File: src/rtl/seg_scan_reader_if.sv
// -----------------------------------------------------------------------------
// seg_scan_reader_if
// Bundles the multiplexed seven-segment bus being observed together with the
// reconstructed digit outputs of seg_scan_reader.
//   master : drives an_n / segs_n (display side), reads decoded results
//   slave  : seg_scan_reader itself
// Signals:
//   an_n        [NDIGITS-1:0]   anode strobes, active-low
//   segs_n      [6:0]           segments gfedcba, active-low
//   digits      [4*NDIGITS-1:0] decoded values, digit i at [4i+3:4i]
//   digit_valid [NDIGITS-1:0]   last commit of digit i was a legal pattern
//   frame_done                  one-cycle pulse, every digit committed
//   err                         one-cycle pulse, illegal pattern committed
//   err_idx     [IDXW-1:0]      digit index of the last err
// -----------------------------------------------------------------------------
`timescale 1ns/1ps
interface seg_scan_reader_if #(
   parameter int NDIGITS = 8
);
   localparam int IDXW = (NDIGITS > 1) ? $clog2(NDIGITS) : 1;

   logic [NDIGITS-1:0]   an_n;
   logic [6:0]           segs_n;
   logic [4*NDIGITS-1:0] digits;
   logic [NDIGITS-1:0]   digit_valid;
   logic                 frame_done;
   logic                 err;
   logic [IDXW-1:0]      err_idx;

   modport master (
      output an_n, segs_n,
      input  digits, digit_valid, frame_done, err, err_idx
   );

   modport slave (
      input  an_n, segs_n,
      output digits, digit_valid, frame_done, err, err_idx
   );
endinterface

File: src/rtl/seg_scan_reader.sv
// -----------------------------------------------------------------------------
// seg_scan_reader
// Watches a multiplexed active-low seven-segment bus and reconstructs the
// digit values being displayed. A digit is committed only after STABLE_CNT
// consecutive identical lit samples; illegal patterns raise err.
// Ports:
//   clk    system clock, rising edge
//   rst    asynchronous active-high reset
//   io_bus seg_scan_reader_if.slave (an_n/segs_n in; digits, digit_valid,
//          frame_done, err, err_idx out)
// Parameters:
//   NDIGITS    number of anodes scanned (>=1)
//   STABLE_CNT identical samples required before a commit (>=1)
// Build option:
//   SEG_READER_DASH_EN  when defined, the dash pattern 0111111 decodes as a
//                       legal value 4'hF instead of an illegal pattern.
// -----------------------------------------------------------------------------
`timescale 1ns/1ps
module seg_scan_reader #(
   parameter int NDIGITS    = 8,
   parameter int STABLE_CNT = 3
) (
   input  logic                  clk,
   input  logic                  rst,
   seg_scan_reader_if.slave      io_bus
);
   localparam int IDXW = (NDIGITS > 1) ? $clog2(NDIGITS) : 1;
   localparam int RUNW = $clog2(STABLE_CNT + 1);
   localparam logic [RUNW-1:0]    RUN_MAX   = RUNW'(STABLE_CNT);
   localparam logic [RUNW-1:0]    RUN_ONE   = RUNW'(1);
   localparam logic [NDIGITS-1:0] MASK_FULL = '1;

   typedef enum logic [1:0] {S_IDLE, S_TRACK, S_HELD} state_t;

   // Inverse segment table: returns {legal, value}.
   function automatic logic [4:0] seg_decode(input logic [6:0] s);
      case (s)
         7'b1000000: return {1'b1, 4'd0};
         7'b1111001: return {1'b1, 4'd1};
         7'b0100100: return {1'b1, 4'd2};
         7'b0110000: return {1'b1, 4'd3};
         7'b0011001: return {1'b1, 4'd4};
         7'b0010010: return {1'b1, 4'd5};
         7'b0000010: return {1'b1, 4'd6};
         7'b1111000: return {1'b1, 4'd7};
         7'b0000000: return {1'b1, 4'd8};
         7'b0010000: return {1'b1, 4'd9};
`ifdef SEG_READER_DASH_EN
         7'b0111111: return {1'b1, 4'hF};
`endif
         default:    return {1'b0, 4'd0};
      endcase
   endfunction

   // _p0 is the current registered sample, _p1 the one before it.
   logic [NDIGITS-1:0]   r_an_p0, r_an_p1;
   logic [6:0]           r_segs_p0, r_segs_p1;
   state_t               r_state;
   logic [RUNW-1:0]      r_run;
   logic [NDIGITS-1:0]   r_mask;
   logic [4*NDIGITS-1:0] r_digits;
   logic [NDIGITS-1:0]   r_valid;
   logic                 r_frame;
   logic                 r_err;
   logic [IDXW-1:0]      r_err_idx;

   logic                 w_lit;
   logic                 w_same;
   logic [IDXW-1:0]      w_idx;
   logic [4:0]           w_dec;
   state_t               w_state_nxt;
   logic [RUNW-1:0]      w_run_nxt;
   logic                 w_commit;
   logic [NDIGITS-1:0]   w_commit_bit;
   logic [NDIGITS-1:0]   w_mask_nxt;

   // Sample classification: lit only when exactly one anode is low.
   always_comb begin
      w_lit  = $onehot(~r_an_p0);
      w_same = (r_an_p0 == r_an_p1) && (r_segs_p0 == r_segs_p1);
      w_dec  = seg_decode(r_segs_p0);
      w_idx  = '0;
      for (int i = 0; i < NDIGITS; i++) begin
         if (!r_an_p0[i]) w_idx = IDXW'(i);
      end
   end

   // Run tracking and commit decision.
   always_comb begin
      w_state_nxt = r_state;
      w_run_nxt   = r_run;
      w_commit    = 1'b0;
      if (!w_lit) begin
         w_state_nxt = S_IDLE;
         w_run_nxt   = '0;
      end else if (!(r_state == S_HELD && w_same)) begin
         // A held digit that stays put is never recommitted; anything else
         // either extends the current run or starts a fresh one.
         if (r_state == S_TRACK && w_same)
            w_run_nxt = (r_run == RUN_MAX) ? r_run : r_run + RUN_ONE;
         else
            w_run_nxt = RUN_ONE;
         if (w_run_nxt == RUN_MAX) begin
            w_commit    = 1'b1;
            w_state_nxt = S_HELD;
         end else begin
            w_state_nxt = S_TRACK;
         end
      end
   end

   always_comb begin
      w_commit_bit        = '0;
      w_commit_bit[w_idx] = w_commit;
      w_mask_nxt          = r_mask | w_commit_bit;
   end

   always_ff @(posedge clk or posedge rst) begin
      if (rst) begin
         r_an_p0   <= '1;
         r_an_p1   <= '1;
         r_segs_p0 <= '1;
         r_segs_p1 <= '1;
         r_state   <= S_IDLE;
         r_run     <= '0;
         r_mask    <= '0;
         r_digits  <= '0;
         r_valid   <= '0;
         r_frame   <= 1'b0;
         r_err     <= 1'b0;
         r_err_idx <= '0;
      end else begin
         // input sample -> previous sample
         r_an_p0   <= io_bus.an_n;
         r_segs_p0 <= io_bus.segs_n;
         r_an_p1   <= r_an_p0;
         r_segs_p1 <= r_segs_p0;
         // FSM and commit outputs
         r_state   <= w_state_nxt;
         r_run     <= w_run_nxt;
         r_err     <= 1'b0;
         r_frame   <= 1'b0;
         if (w_commit) begin
            if (w_dec[4]) begin
               r_digits[4*w_idx +: 4] <= w_dec[3:0];
               r_valid[w_idx]         <= 1'b1;
            end else begin
               // Illegal pattern keeps the old value but marks it stale.
               r_valid[w_idx] <= 1'b0;
               r_err          <= 1'b1;
               r_err_idx      <= w_idx;
            end
         end
         if (w_mask_nxt == MASK_FULL) begin
            r_frame <= 1'b1;
            r_mask  <= '0;
         end else begin
            r_mask  <= w_mask_nxt;
         end
      end
   end

   assign io_bus.digits      = r_digits;
   assign io_bus.digit_valid = r_valid;
   assign io_bus.frame_done  = r_frame;
   assign io_bus.err         = r_err;
   assign io_bus.err_idx     = r_err_idx;
endmodule

File: src/flat_wrapper.sv
// flat-port wrapper written by rule: the top's interface ports become plain ports
module seg_scan_reader_flat 
#(
   parameter int NDIGITS    = 8,
   parameter int STABLE_CNT = 3
)
  (clk, rst, io_bus_an_n, io_bus_segs_n, io_bus_digits, io_bus_digit_valid, io_bus_frame_done, io_bus_err, io_bus_err_idx);
  seg_scan_reader_if #(.NDIGITS(NDIGITS)) io_bus_i ();
  input  logic clk;
  input  logic rst;
  input wire logic [$bits(io_bus_i.an_n)-1:0] io_bus_an_n;
  input wire logic [$bits(io_bus_i.segs_n)-1:0] io_bus_segs_n;
  output wire logic [$bits(io_bus_i.digits)-1:0] io_bus_digits;
  output wire logic [$bits(io_bus_i.digit_valid)-1:0] io_bus_digit_valid;
  output wire logic [$bits(io_bus_i.frame_done)-1:0] io_bus_frame_done;
  output wire logic [$bits(io_bus_i.err)-1:0] io_bus_err;
  output wire logic [$bits(io_bus_i.err_idx)-1:0] io_bus_err_idx;
  assign io_bus_i.an_n = io_bus_an_n;
  assign io_bus_i.segs_n = io_bus_segs_n;
  assign io_bus_digits = io_bus_i.digits;
  assign io_bus_digit_valid = io_bus_i.digit_valid;
  assign io_bus_frame_done = io_bus_i.frame_done;
  assign io_bus_err = io_bus_i.err;
  assign io_bus_err_idx = io_bus_i.err_idx;
  seg_scan_reader #(.NDIGITS(NDIGITS), .STABLE_CNT(STABLE_CNT)) u_core (.clk(clk), .rst(rst), .io_bus(io_bus_i));
endmodule
File: config.mk
export PLATFORM = ihp-sg13g2
export DESIGN_NAME = seg_scan_reader_flat
export DESIGN_NICKNAME = d
export VERILOG_FILES = /design/src/rtl/seg_scan_reader_if.sv /design/src/rtl/seg_scan_reader.sv /design/src/flat_wrapper.sv
export SDC_FILE = /design/constraint.sdc
export NUM_CORES = 1
export LEC_CHECK = 0
export ABC_AREA = 1
export BUFFER_PORTS_ARGS = -buffer_cell sg13g2_buf_2
export CAP_MARGIN = 10
export CORE_MARGIN = 20
export CORE_UTILIZATION = 45
export CTS_BUF_LIST = sg13g2_buf_8 sg13g2_buf_16
export DETAILED_ROUTE_END_ITERATION = 8
export PLACE_DENSITY = 0.7
export SLEW_MARGIN = 5
export SYNTH_ARGS = -nofsm -noshare
export SYNTH_HDL_FRONTEND = slang
export SYNTH_SLANG_ARGS = --single-unit
File: constraint.sdc
create_clock -name clk -period 2.3 [get_ports clk]
set_input_delay 0.46 -clock clk [delete_from_list [all_inputs] [get_ports clk]]
set_output_delay 0.46 -clock clk [all_outputs]
set_load 0.01 [all_outputs]
==> out/qor.log, run 1 <==
INFO  status         run_status=finished, violations left
INFO  status         violations=fanout limit
INFO  place          port_buffers=61
INFO  yosys          compound_gate_fraction_of_synth_area=7.76%
INFO  drt            dr_total_vias=3059
INFO  timing         fanout_violations=1
INFO  run            timing.max_cap.violations=0
INFO  floorplan      die_outline_width=166um
INFO  floorplan      ioPinCount=62
INFO  timing         finClkSkew=0.0213ns
INFO  power_and_ir_drop power-per-cell-area=428nW/um^2
INFO  power_and_ir_drop power.share.switching=14.6%
INFO  yosys          synth_cells=439
INFO  final_layout   layout.nets=560
INFO  clocking       post_cts.repair.setup_buffers=0
INFO  floorplan      num_rows=32
INFO  clocking       max-clock-path-buffers=2
INFO  worst_setup_path worst_ep_arrival_time=2.04ns
INFO  power_and_ir_drop max-vdd-ir-drop=7.11mV
INFO  yosys          ys_dominant_reg_cell=dfrbpq_1
INFO  clocking       clkSinkCount=87
INFO  yosys          synthesis.area_per_instance=16.2um^2
INFO  yosys          synth-seq-area-share=59.8%
INFO  yosys          synth.distinct_cells=25
INFO  clocking       clk_transition_reported_paths=0.03ns
INFO  timing         fmax=536MHz
INFO  timing         holdWs=0.205ns
INFO  place          gp_routability_congestion=0.517
INFO  yosys          synth.ff_latch_count=87
INFO  clocking       clk_root_buffer_cell=buf_8
INFO  worst_setup_path r2r_end=u_core.io_bus.frame_done
INFO  power_and_ir_drop p_int=3150uW
INFO  power_and_ir_drop power_frac_clock=41.1%
INFO  timing         worst-slew-pin-transition=0.326ns
INFO  timing         timing.slew.headroom=87.0%
INFO  floorplan      tap-cell-count=0
INFO  final_layout   layout_commonest_cell=inv_1
INFO  power_and_ir_drop power.switching=540uW
INFO  drt            drt_pre_antenna_iters=4
INFO  floorplan      die_area=27500um^2
INFO  drt            drc_errors=0
INFO  timing         fin_crit_period=1.87ns
INFO  drt            routed_wl=12200um
INFO  clocking       number_of_buffers_added_to_fix_hold_violations_after_cts=0
INFO  worst_setup_path timing.critical_path.from_type=flop
INFO  timing         drv_slew=0
INFO  worst_setup_path r2r_cells=12
INFO  yosys          synth.area.mux_share=0.764%
INFO  global_route   grt_pass1_wl=20000um
INFO  clocking       numCtsBuffers=17
INFO  global_route   grt_pass1_vias=3111
INFO  floorplan      chip_height=166um
INFO  timing         fin_crit_sh=81.1%
INFO  clocking       cts_tree=built
INFO  timing         timing.setup.tns=0ns
INFO  worst_hold_path whs_endpoint=u_core.r_an_p1[4]
INFO  final_layout   num_antenna_cells=0
INFO  timing         setup_viol=0
INFO  timing         layout_setup_ws=0.434ns
INFO  worst_hold_path min_delay_path_class=reg2reg
INFO  clocking       worstSkewPairLatency=0.31ns
INFO  power_and_ir_drop comb_power_share=2.7%
INFO  power_and_ir_drop flop_pwr_share=56.2%
INFO  global_route   gr-usage-all-layers=6.26%
INFO  worst_setup_path cp_max_fo=8
INFO  drt            final_antenna_net_count=0
INFO  worst_setup_path critical_path.endpoint_type=flop
INFO  yosys          synthesis.yosys.warnings=1
INFO  final_layout   flow.area_growth_from_synthesis=20.9%
INFO  yosys          synth_xor_xnor_area_share=3.05%
INFO  final_layout   drive_above_1_share=18.2%
INFO  worst_setup_path worst_r2r_startpoint=u_core.r_an_p0[4]
INFO  timing         hold_violations=0
INFO  yosys          main_combinational_cell_family_by_area_after_synthesis=simple AND/OR/NAND/NOR gates
INFO  place          place_ws=0.451ns
INFO  global_route   antenna_found_initial=0
INFO  clocking       quantity_of_gates_resized_following_cts=0
INFO  yosys          synthesis.nets=456
INFO  timing         rsz0062_at_grt=false
INFO  final_layout   layout_common_cells=91 x inv_1, 87 x dfrbpq_1, 83 x nand2_1
INFO  yosys          synth-simple-area-share=21.4%
INFO  worst_setup_path worst-r2r-setup-slack=0.43ns
INFO  floorplan      starting_density_of_the_core=47.0%
INFO  yosys          syn_area=7130um^2
INFO  global_route   overflow=0
INFO  worst_hold_path hold_path.startpoint=u_core.r_an_p0[4]
INFO  clocking       cts_htree_levels=4
INFO  place          hpwlAfterDp=9430um
INFO  drt            routed_wire_length_per_instance=22.1um
INFO  final_layout   layout.filler_cells=834
INFO  worst_setup_path timing.critical_path.required=2.47ns
INFO  drt            vias_per_cell=5.56
INFO  global_route   grt_max_degree=17
INFO  floorplan      floorplan.core_area=15200um^2
INFO  worst_setup_path path_class=reg2reg
INFO  worst_hold_path hold_path_depth=0
INFO  power_and_ir_drop leak_pwr=0.459uW
INFO  drt            drt_iter0_markers=145
[cell type report]
| type | count | area, um^2 | share of cell area (%) |
|---|---|---|---|
| flip-flops and latches | 87 | 4260 | 49.5 |
| multi-input cells | 266 | 2350 | 27.3 |
| clock buffers | 17 | 749 | 8.70 |
| repair buffers | 87 | 742 | 8.61 |
| inverters | 84 | 461 | 5.35 |
| clock inverters | 9 | 49.0 | 0.569 |
[synthesized netlist by cell type (6+ instances only)]
library cell | number | area share (%)
dfrbpq_1 | 87 | 60
nand3_1 | 10 | 1.3
nor2_2 | 10 | 1.5
nor2b_1 | 7 | 0.89
o21ai_1 | 39 | 5.0
a21oi_1 | 19 | 2.4
nor2_1 | 47 | 4.8
nand2_1 | 83 | 8.5
inv_1 | 82 | 6.3
nand2b_1 | 6 | 0.76
nor3_1 | 7 | 0.89
nand2_2 | 8 | 1.2
xnor2_1 | 11 | 2.2
[cell families after synthesis]
group	Yosys count
AOI/OAI and AO/OA	60
xor gates and xnor gates	15
buffers and inverters	86
DFF	87
muxes	3
and+or+nand+nor	188
[worst max-delay path, stage by stage (launching register included)]
cell	delay (ns)
dfrbpq_1	0.17
buf_1	0.20
xnor2_1	0.16
nand2_1	0.07
a21oi_1	0.09
nand2_1	0.08
nor2_2	0.14
nand4_1	0.33
nand2_2	0.09
nand2_2	0.07
nor2_2	0.07
buf_1	0.16
and2_1	0.12
[how the worst max path moves through the flow]
stage                      startpoint                           end  cells after the start
global route        u_core.r_an_p0[4]              u_core.r_mask[5]                     12
floorplan                         rst  u_core.io_bus.digit_valid[0]                      1
finish              u_core.r_an_p0[4]      u_core.io_bus.frame_done                     12
global placement    u_core.r_an_p0[4]      u_core.io_bus.frame_done                     11
detailed placement  u_core.r_an_p0[4]              u_core.r_mask[5]                     12
CTS                 u_core.r_an_p0[4]              u_core.r_mask[5]                     12
[metrics by stage]
step / instance area, um^2 / instances / utilization, % / power (uW)
5_1_grt: 8610 / 550 / 56.8 / 3790
4_1_cts: 8610 / 550 / 56.8 / 3720
3_3_place_gp: 7820 / 524 / 51.6 / 2190
6_report: 8610 / 550 / 56.8 / 3690
3_5_place_dp: 7820 / 524 / 51.6 / 2190
2_1_floorplan: 7130 / 439 / - / 2160
[metal layers]
layer,vias up,GRT usage (%),wire length [um],part of all wire (%)
Metal1,1646,-,-,-
Metal2,1362,16.3,6500,53
Metal3,49,9.53,5290,44
Metal4,2,0,355,2.9
Metal5,-,0,8,0.066
[registers in the layout, summed over array words and instances (netlist names)]
register                   flops
u_core.io_bus.digits          32
u_core.io_bus.digit_valid      8
u_core.r_an_p0                 8
u_core.r_an_p1                 8
u_core.r_mask                  8
u_core.r_segs_p0               7
u_core.r_segs_p1               7
u_core.io_bus.err_idx          3
u_core.r_run                   2
u_core.r_state                 2
u_core.io_bus.err              1
u_core.io_bus.frame_done       1
[power groups by stage]
stage	combinational [uW]	clock [uW]	sequential, uW
finish	101	1510	2070
global route	113	1610	2070
CTS	102	1550	2070
detailed placement	101	0	2090
global placement	99.0	0	2090
floorplan	71.5	0	2090
Note: power is estimated with default switching activity, not from simulation.
==> run 2: changes to the inputs <==
ABC_AREA = 0   (was 1)
PLACE_DENSITY = 0.67   (was 0.7)
clock period = 1.8 ns   (was 2.3 ns; I/O delays follow)
==> run 2 against run 1 <==
Effect of this change:
- highest routed layer is now Metal4
- the run still ends with fanout limit unresolved
- fmax increased by 9.8%
- synthesized cell count decreased by 18%
- hold slack got worse by 0.038 ns
- largest cell class unchanged
==> out/qor.log, run 2 <==
INFO  global_route   grt_max_degree=17
INFO  floorplan      tap-cell-count=0
INFO  worst_hold_path hold_path_depth=2
INFO  place          gp_routability_congestion=0.491
INFO  clocking       clk_transition_reported_paths=0.03ns
INFO  run            timing.max_cap.violations=0
INFO  yosys          synthesis.yosys.warnings=1
INFO  drt            vias_per_cell=5.96
INFO  global_route   grt_pass1_wl=18800um
INFO  timing         setup_viol=0
INFO  yosys          yosysMostFrequentCell=dfrbpq_1
INFO  worst_setup_path worstPathCellList=xor2_1, nor4_2, and4_2, and4_2, buf_1, nand3b_1, nand2_1, o21ai_1
INFO  timing         fin_crit_period=1.70ns
INFO  worst_hold_path whs_endpoint=u_core.r_an_p0[2]
INFO  drt            metal3_wl_post_dr=5370um
INFO  clocking       clkSinkCount=87
INFO  place          port_buffers=61
INFO  clocking       cts_htree_levels=4
INFO  worst_setup_path timing.critical_path.slowest_cell_delay=0.26ns
INFO  power_and_ir_drop power-per-cell-area=557nW/um^2
INFO  floorplan      floorplan.core_area=15000um^2
INFO  drt            drt_pre_antenna_iters=4
INFO  yosys          syn_area=6960um^2
INFO  timing         finClkSkew=0.00662ns
INFO  power_and_ir_drop leak_pwr=0.466uW
INFO  drt            dr_total_vias=2859
INFO  global_route   overflow=0
INFO  final_layout   largest_register_ff_count=32
INFO  worst_setup_path slowest_cell_on_crit_path=dfrbpq_1
INFO  yosys          synth_commonest_cells=87 x dfrbpq_1, 47 x nand2_1, 43 x o21ai_1
INFO  final_layout   layout_commonest_cell=dfrbpq_1
INFO  worst_hold_path min_delay_path_class=in2reg
INFO  worst_setup_path timing.critical_path.required=1.96ns
INFO  timing         fanout_violations=1
INFO  place          place_ws=0.0687ns
INFO  clocking       max-clock-path-buffers=2
INFO  floorplan      starting_density_of_the_core=46.5%
INFO  worst_setup_path critical_path.endpoint_type=flop
INFO  global_route   gr-usage-all-layers=6.28%
INFO  clocking       worstSkewPairLatency=0.30ns
INFO  drt            metal4WireLength=198um
INFO  worst_setup_path path_class=reg2reg
INFO  global_route   grt_pass1_vias=2948
INFO  yosys          synthesis.nets=379
INFO  final_layout   flow.area_growth_from_synthesis=21.9%
INFO  floorplan      die_outline_width=164um
INFO  worst_setup_path setup.worst_path.start=u_core.r_an_p0[5]
INFO  clocking       cts_tree=built
INFO  status         violations=fanout limit
INFO  final_layout   layout.filler_cells=784
INFO  floorplan      ioPinCount=62
INFO  yosys          yosys-top-cells-area=dfrbpq_1 61%, o21ai_1 5.6%, nand2_1 4.9%, xor2_1 3.5%, inv_1 2.3%
INFO  timing         worst-slew-pin-transition=0.480ns
INFO  timing         timing.setup.tns=0ns
INFO  floorplan      num_rows=32
INFO  yosys          synth_cells=362
INFO  place          hpwlAfterDp=9160um
INFO  timing         layout_setup_ws=0.101ns
INFO  yosys          synth.ff_latch_count=87
INFO  drt            drc_errors=0
INFO  clocking       number_of_buffers_added_to_fix_hold_violations_after_cts=0
INFO  floorplan      die_area=27000um^2
INFO  worst_setup_path worst_ep_arrival_time=1.86ns
INFO  drt            drt_iter0_markers=127
INFO  timing         fmax=589MHz
INFO  drt            routedLengthmetal2=6470um
INFO  drt            final_antenna_net_count=0
INFO  worst_setup_path crit_path_frequent_cell=and4_2
INFO  status         run_status=finished, violations left
INFO  final_layout   drive_above_1_share=20.8%
INFO  floorplan      chip_height=164um
INFO  drt            routed_wl=12000um
INFO  timing         rsz0062_at_grt=false
INFO  yosys          ys_dominant_reg_cell=dfrbpq_1
INFO  timing         fin_crit_sh=94.4%
INFO  timing         timing.slew.headroom=80.9%
INFO  power_and_ir_drop max-vdd-ir-drop=6.38mV
INFO  yosys          synth-seq-area-share=61.2%
INFO  worst_setup_path r2r_cells=8
INFO  worst_setup_path worst_r2r_startpoint=u_core.r_an_p0[5]
INFO  final_layout   final_area=8490um^2
INFO  drt            routed_wire_length_per_instance=25.1um
INFO  place          dpl_cell_area=7620um^2
INFO  timing         hold_violations=0
INFO  worst_setup_path timing.critical_path.from_type=flop
INFO  yosys          synth_top_area_share=61.2%
INFO  timing         drv_slew=0
INFO  worst_setup_path worst-r2r-setup-slack=0.10ns
INFO  final_layout   num_antenna_cells=0
INFO  clocking       numCtsBuffers=17
INFO  clocking       clk_root_buffer_cell=buf_8
INFO  global_route   antenna_found_initial=0
INFO  final_layout   layout_common_cells=85 x dfrbpq_1, 67 x buf_2, 47 x nand2_1
INFO  worst_hold_path hold_path.startpoint=io_bus_an_n[2]
INFO  yosys          synth.distinct_cells=32
INFO  worst_setup_path cp_max_fo=7
INFO  final_layout   layout.nets=490
INFO  worst_setup_path r2r_end=u_core.io_bus.digits[12]
INFO  yosys          netlist.top_cell.by_area=dfrbpq_1
INFO  yosys          synthesis.area_per_instance=19.2um^2
==> run 2: cell count changes in the layout (fill, tap and decap cells not counted), sizes merged, moves of 5 or more <==
cell,change
xor2,+13
and2,+6
a22oi,+6
inv,-54
nand2,-44
and4,+5
xnor2,-9
a21oi,-6
nand3b,+8
nand4,+7
buf,+27
nor2,-49
nand3,-6
==> run 2: final cells by class <==
class | count | area (um^2) | area share, %
Clock inverter | 9 | 49.0 | 0.577
Timing Repair Buffer | 114 | 971 | 11.4
Inverter | 30 | 165 | 1.95
Multi-Input combinational cell | 223 | 2290 | 27.0
Clock buffer | 17 | 749 | 8.83
Sequential cell | 87 | 4270 | 50.3
==> run 2: layer usage <==
layer	track usage, %	part of all wire, %
Metal2	15.5	54
Metal3	10.2	45
Metal4	0	1.6
Metal5	0	0
==> run 2: report_power, final <==
part           switching, uW  internal, uW
Clock                    593          1340
Combinational           82.0          56.4
Sequential              20.0          2630
Total                    695          4030
==> run 2: stage by stage <==
| stage | utilization (%) | std cells | power, uW | hold WS [ns] |
|---|---|---|---|---|
| after global placement | 50.8 | 449 | 2800 | 0.221 |
| after detailed placement | 50.8 | 449 | 2810 | 0.222 |
| after global routing | 56.7 | 480 | 4840 | 0.145 |
| final | 56.7 | 480 | 4720 | 0.168 |
| after floorplan | - | 362 | 2770 | 0.192 |
| after CTS | 56.2 | 475 | 4750 | 0.157 |
==> run 2: critical path: cells and delay by family, from the launching register on <==
kind / cells / cell delay, ns
buf+inv: 1 / 0.14
simple gates: 5 / 1.01
xor+xnor: 1 / 0.12
compound gates: 1 / 0.05
flops: 1 / 0.26
==> run 2: cells by family after synthesis <==
family                    after synthesis  share of synthesized area, %
muxes                                   7                          1.82
and+or+nand+nor                       129                          17.5
DFF                                    87                          61.2
xor gates and xnor gates               19                          3.96
buffers and inverters                  52                          6.05
AOI/OAI and AO/OA                      68                          9.46
==> run 2: worst max-delay path by stage <==
stage	slack, ns	endpoint
3_3_place_gp	0.11	u_core.r_mask[1]
3_5_place_dp	0.07	u_core.r_mask[7]
5_1_grt	0.002	u_core.io_bus.digits[8]
6_report	0.10	u_core.io_bus.digits[12]
2_1_floorplan	0.24	u_core.r_mask[0]
4_1_cts	0.07	u_core.io_bus.digits[22]
==> run 2: timing repair <==
item	4_1_cts	5_1_grt
endpoints found under the setup margin	0	29
hold endpoints to repair	0	0
resized for setup	0	7
setup buffers	0	5
==> run 3: changes to the inputs <==
PLACE_DENSITY = 0.7   (was 0.67)
clock period = 1.4 ns   (was 1.8 ns; I/O delays follow)
==> run 3 against run 2 <==
Effect of this change:
- the run ends with fanout limit, setup timing unresolved
- core utilization up 5.4 points
- routed wire length up 8.1%
- count of clock-buffer cells in the layout unchanged
- worst setup slack worse by 0.29 ns
- clock skew up 0.018 ns
- cell count up 15%
- register-to-register slack worse by 0.29 ns
==> out/qor.log, run 3 (synthesis gave the netlist of run 2 again) <==
INFO  clocking       worstSkewPairLatency=0.31ns
INFO  drt            drc_errors=0
INFO  floorplan      tap-cell-count=0
INFO  worst_setup_path path_class=reg2reg
INFO  floorplan      die_outline_width=164um
INFO  floorplan      chip_height=164um
INFO  status         run_status=finished, violations left
INFO  drt            vias_per_cell=5.68
INFO  floorplan      num_rows=32
INFO  global_route   grt_max_degree=17
INFO  global_route   gr-usage-all-layers=6.75%
INFO  place          gp_routability_congestion=0.504
INFO  final_layout   layout.filler_cells=768
INFO  run            timing.max_cap.violations=0
INFO  power_and_ir_drop leak_pwr=0.421uW
INFO  floorplan      die_area=27000um^2
INFO  worst_setup_path timing.critical_path.from_type=flop
INFO  drt            drt_iter0_markers=131
INFO  timing         fmax=629MHz
INFO  drt            dr_total_vias=3129
INFO  timing         rsz0062_at_grt=true
INFO  status         violations=fanout limit, setup timing
INFO  floorplan      ioPinCount=62
INFO  final_layout   final_area=9300um^2
INFO  clocking       clk_transition_reported_paths=0.03ns
INFO  timing         drv_slew=0
INFO  timing         worst-slew-pin-transition=0.257ns
INFO  timing         fanout_violations=1
INFO  drt            routed_wl=13000um
INFO  worst_setup_path r2r_cells=10
INFO  global_route   antenna_found_initial=0
INFO  worst_setup_path crit_cells=10
INFO  worst_setup_path worst_ep_arrival_time=1.77ns
INFO  global_route   overflow=0
INFO  timing         holdWs=0.0773ns
INFO  clocking       numCtsBuffers=17
INFO  timing         setup_viol=45
INFO  final_layout   layout_commonest_cell=dfrbpq_1
INFO  clocking       max-clock-path-buffers=2
INFO  worst_setup_path timing.critical_path.required=1.58ns
INFO  clocking       cts_htree_levels=4
INFO  drt            final_antenna_net_count=0
INFO  worst_setup_path critical_path.endpoint_type=flop
INFO  final_layout   drive_above_1_share=28.1%
INFO  power_and_ir_drop power-per-cell-area=664nW/um^2
INFO  clocking       clk_root_buffer_cell=buf_8
INFO  final_layout   multi_input_gate_area_in_the_final_layout=2390um^2
INFO  worst_setup_path slowest_cell_on_crit_path=and4_2
INFO  timing         finClkSkew=0.0241ns
INFO  floorplan      starting_density_of_the_core=46.5%
INFO  final_layout   layout_common_cells=82 x dfrbpq_1, 80 x buf_2, 80 x buf_1
INFO  clocking       clkSinkCount=87
INFO  timing         fin_crit_sh=113%
INFO  worst_setup_path critical_path_buf_inv_count=4
INFO  drt            drt_pre_antenna_iters=4
INFO  final_layout   final_core_occ=62.1%
INFO  floorplan      floorplan.core_area=15000um^2
INFO  final_layout   num_antenna_cells=0
INFO  worst_setup_path crit_family=simple AND/OR/NAND/NOR gates
INFO  final_layout   flow.area_growth_from_synthesis=33.6%
INFO  place          port_buffers=61
INFO  global_route   grt_pass1_wl=20400um
INFO  place          hpwlAfterDp=9910um
INFO  final_layout   layout.area.seq=4270um^2
INFO  power_and_ir_drop max-vdd-ir-drop=11.9mV
INFO  global_route   grt_pass1_vias=3219
INFO  timing         timing.slew.headroom=89.8%
INFO  worst_hold_path hold_path_depth=2
INFO  timing         hold_violations=0
INFO  final_layout   layout.nets=555
INFO  worst_setup_path worstPathCellList=xor2_1, nor3_1, and4_2, buf_1, and4_2, buf_8, nand3b_1, buf_4, buf_4, o21ai_1
INFO  timing         layout_setup_ws=-0.189ns
INFO  worst_hold_path min_delay_path_class=in2reg
INFO  timing         fin_crit_period=1.59ns
INFO  final_layout   largest_register_ff_count=32
INFO  clocking       cts_tree=built
INFO  place          dpl_cell_area=8120um^2
INFO  worst_setup_path cp_max_fo=8
INFO  drt            routed_wire_length_per_instance=23.6um
INFO  worst_setup_path timing.critical_path.slowest_cell_delay=0.28ns
[run 3: routing by layer]
| metal | track usage, % | vias up | wire, um |
|---|---|---|---|
| Metal5 | 0 | - | 0 |
| Metal4 | 0.0682 | 0 | 329 |
| Metal3 | 10.6 | 63 | 5540 |
| Metal2 | 17.1 | 1413 | 7140 |
| Metal1 | - | 1653 | - |
[run 3: what timing repair did]
item / CTS / global route
pin swaps: 21 / 10
setup endpoints to repair: 45 / 54
hold buffers: 0 / 0
setup buffers: 21 / 7
gates resized for setup: 22 / 20
[run 3: final timing paths]
check / to / start / slack, ns
worst min register to register: u_core.r_an_p1[4] / u_core.r_an_p0[4] / 0.23
worst max register to register: u_core.io_bus.digits[17] / u_core.r_an_p0[6] / -0.19
max in group asynchronous: u_core.io_bus.digit_valid[2] / rst / 0.71
min in group asynchronous: u_core.r_segs_p0[2] / rst / 0.26
worst max-delay path: u_core.io_bus.digits[17] / u_core.r_an_p0[6] / -0.19
worst min-delay path: u_core.r_segs_p0[0] / io_bus_segs_n[0] / 0.08
[run 3: power by group]
part,switching (uW),total (uW),internal [uW]
logic,128,236,108
clock network,802,2540,1740
registers,16.6,3400,3380
total,947,6180,5230
[run 3: layout make-up]
type	count	share of cell area (%)
timing repair buffer	179	17.7
inverter	30	1.77
sequential	87	45.9
multi-input combinational	223	25.7
clock inverter	15	0.878
clock buffer	17	8.06
[run 3: through the flow]
step                      instances  TNS, ns  total power (uW)  setup WS (ns)
after detailed placement        498    -3.70              3640         -0.189
final                           551    -6.38              6180         -0.189
after CTS                       551    -4.03              6220         -0.151
after global placement          498    -1.48              3640         -0.105
after floorplan                 362    -1.10              3560         -0.120
after global routing            551    -9.45              6340         -0.261
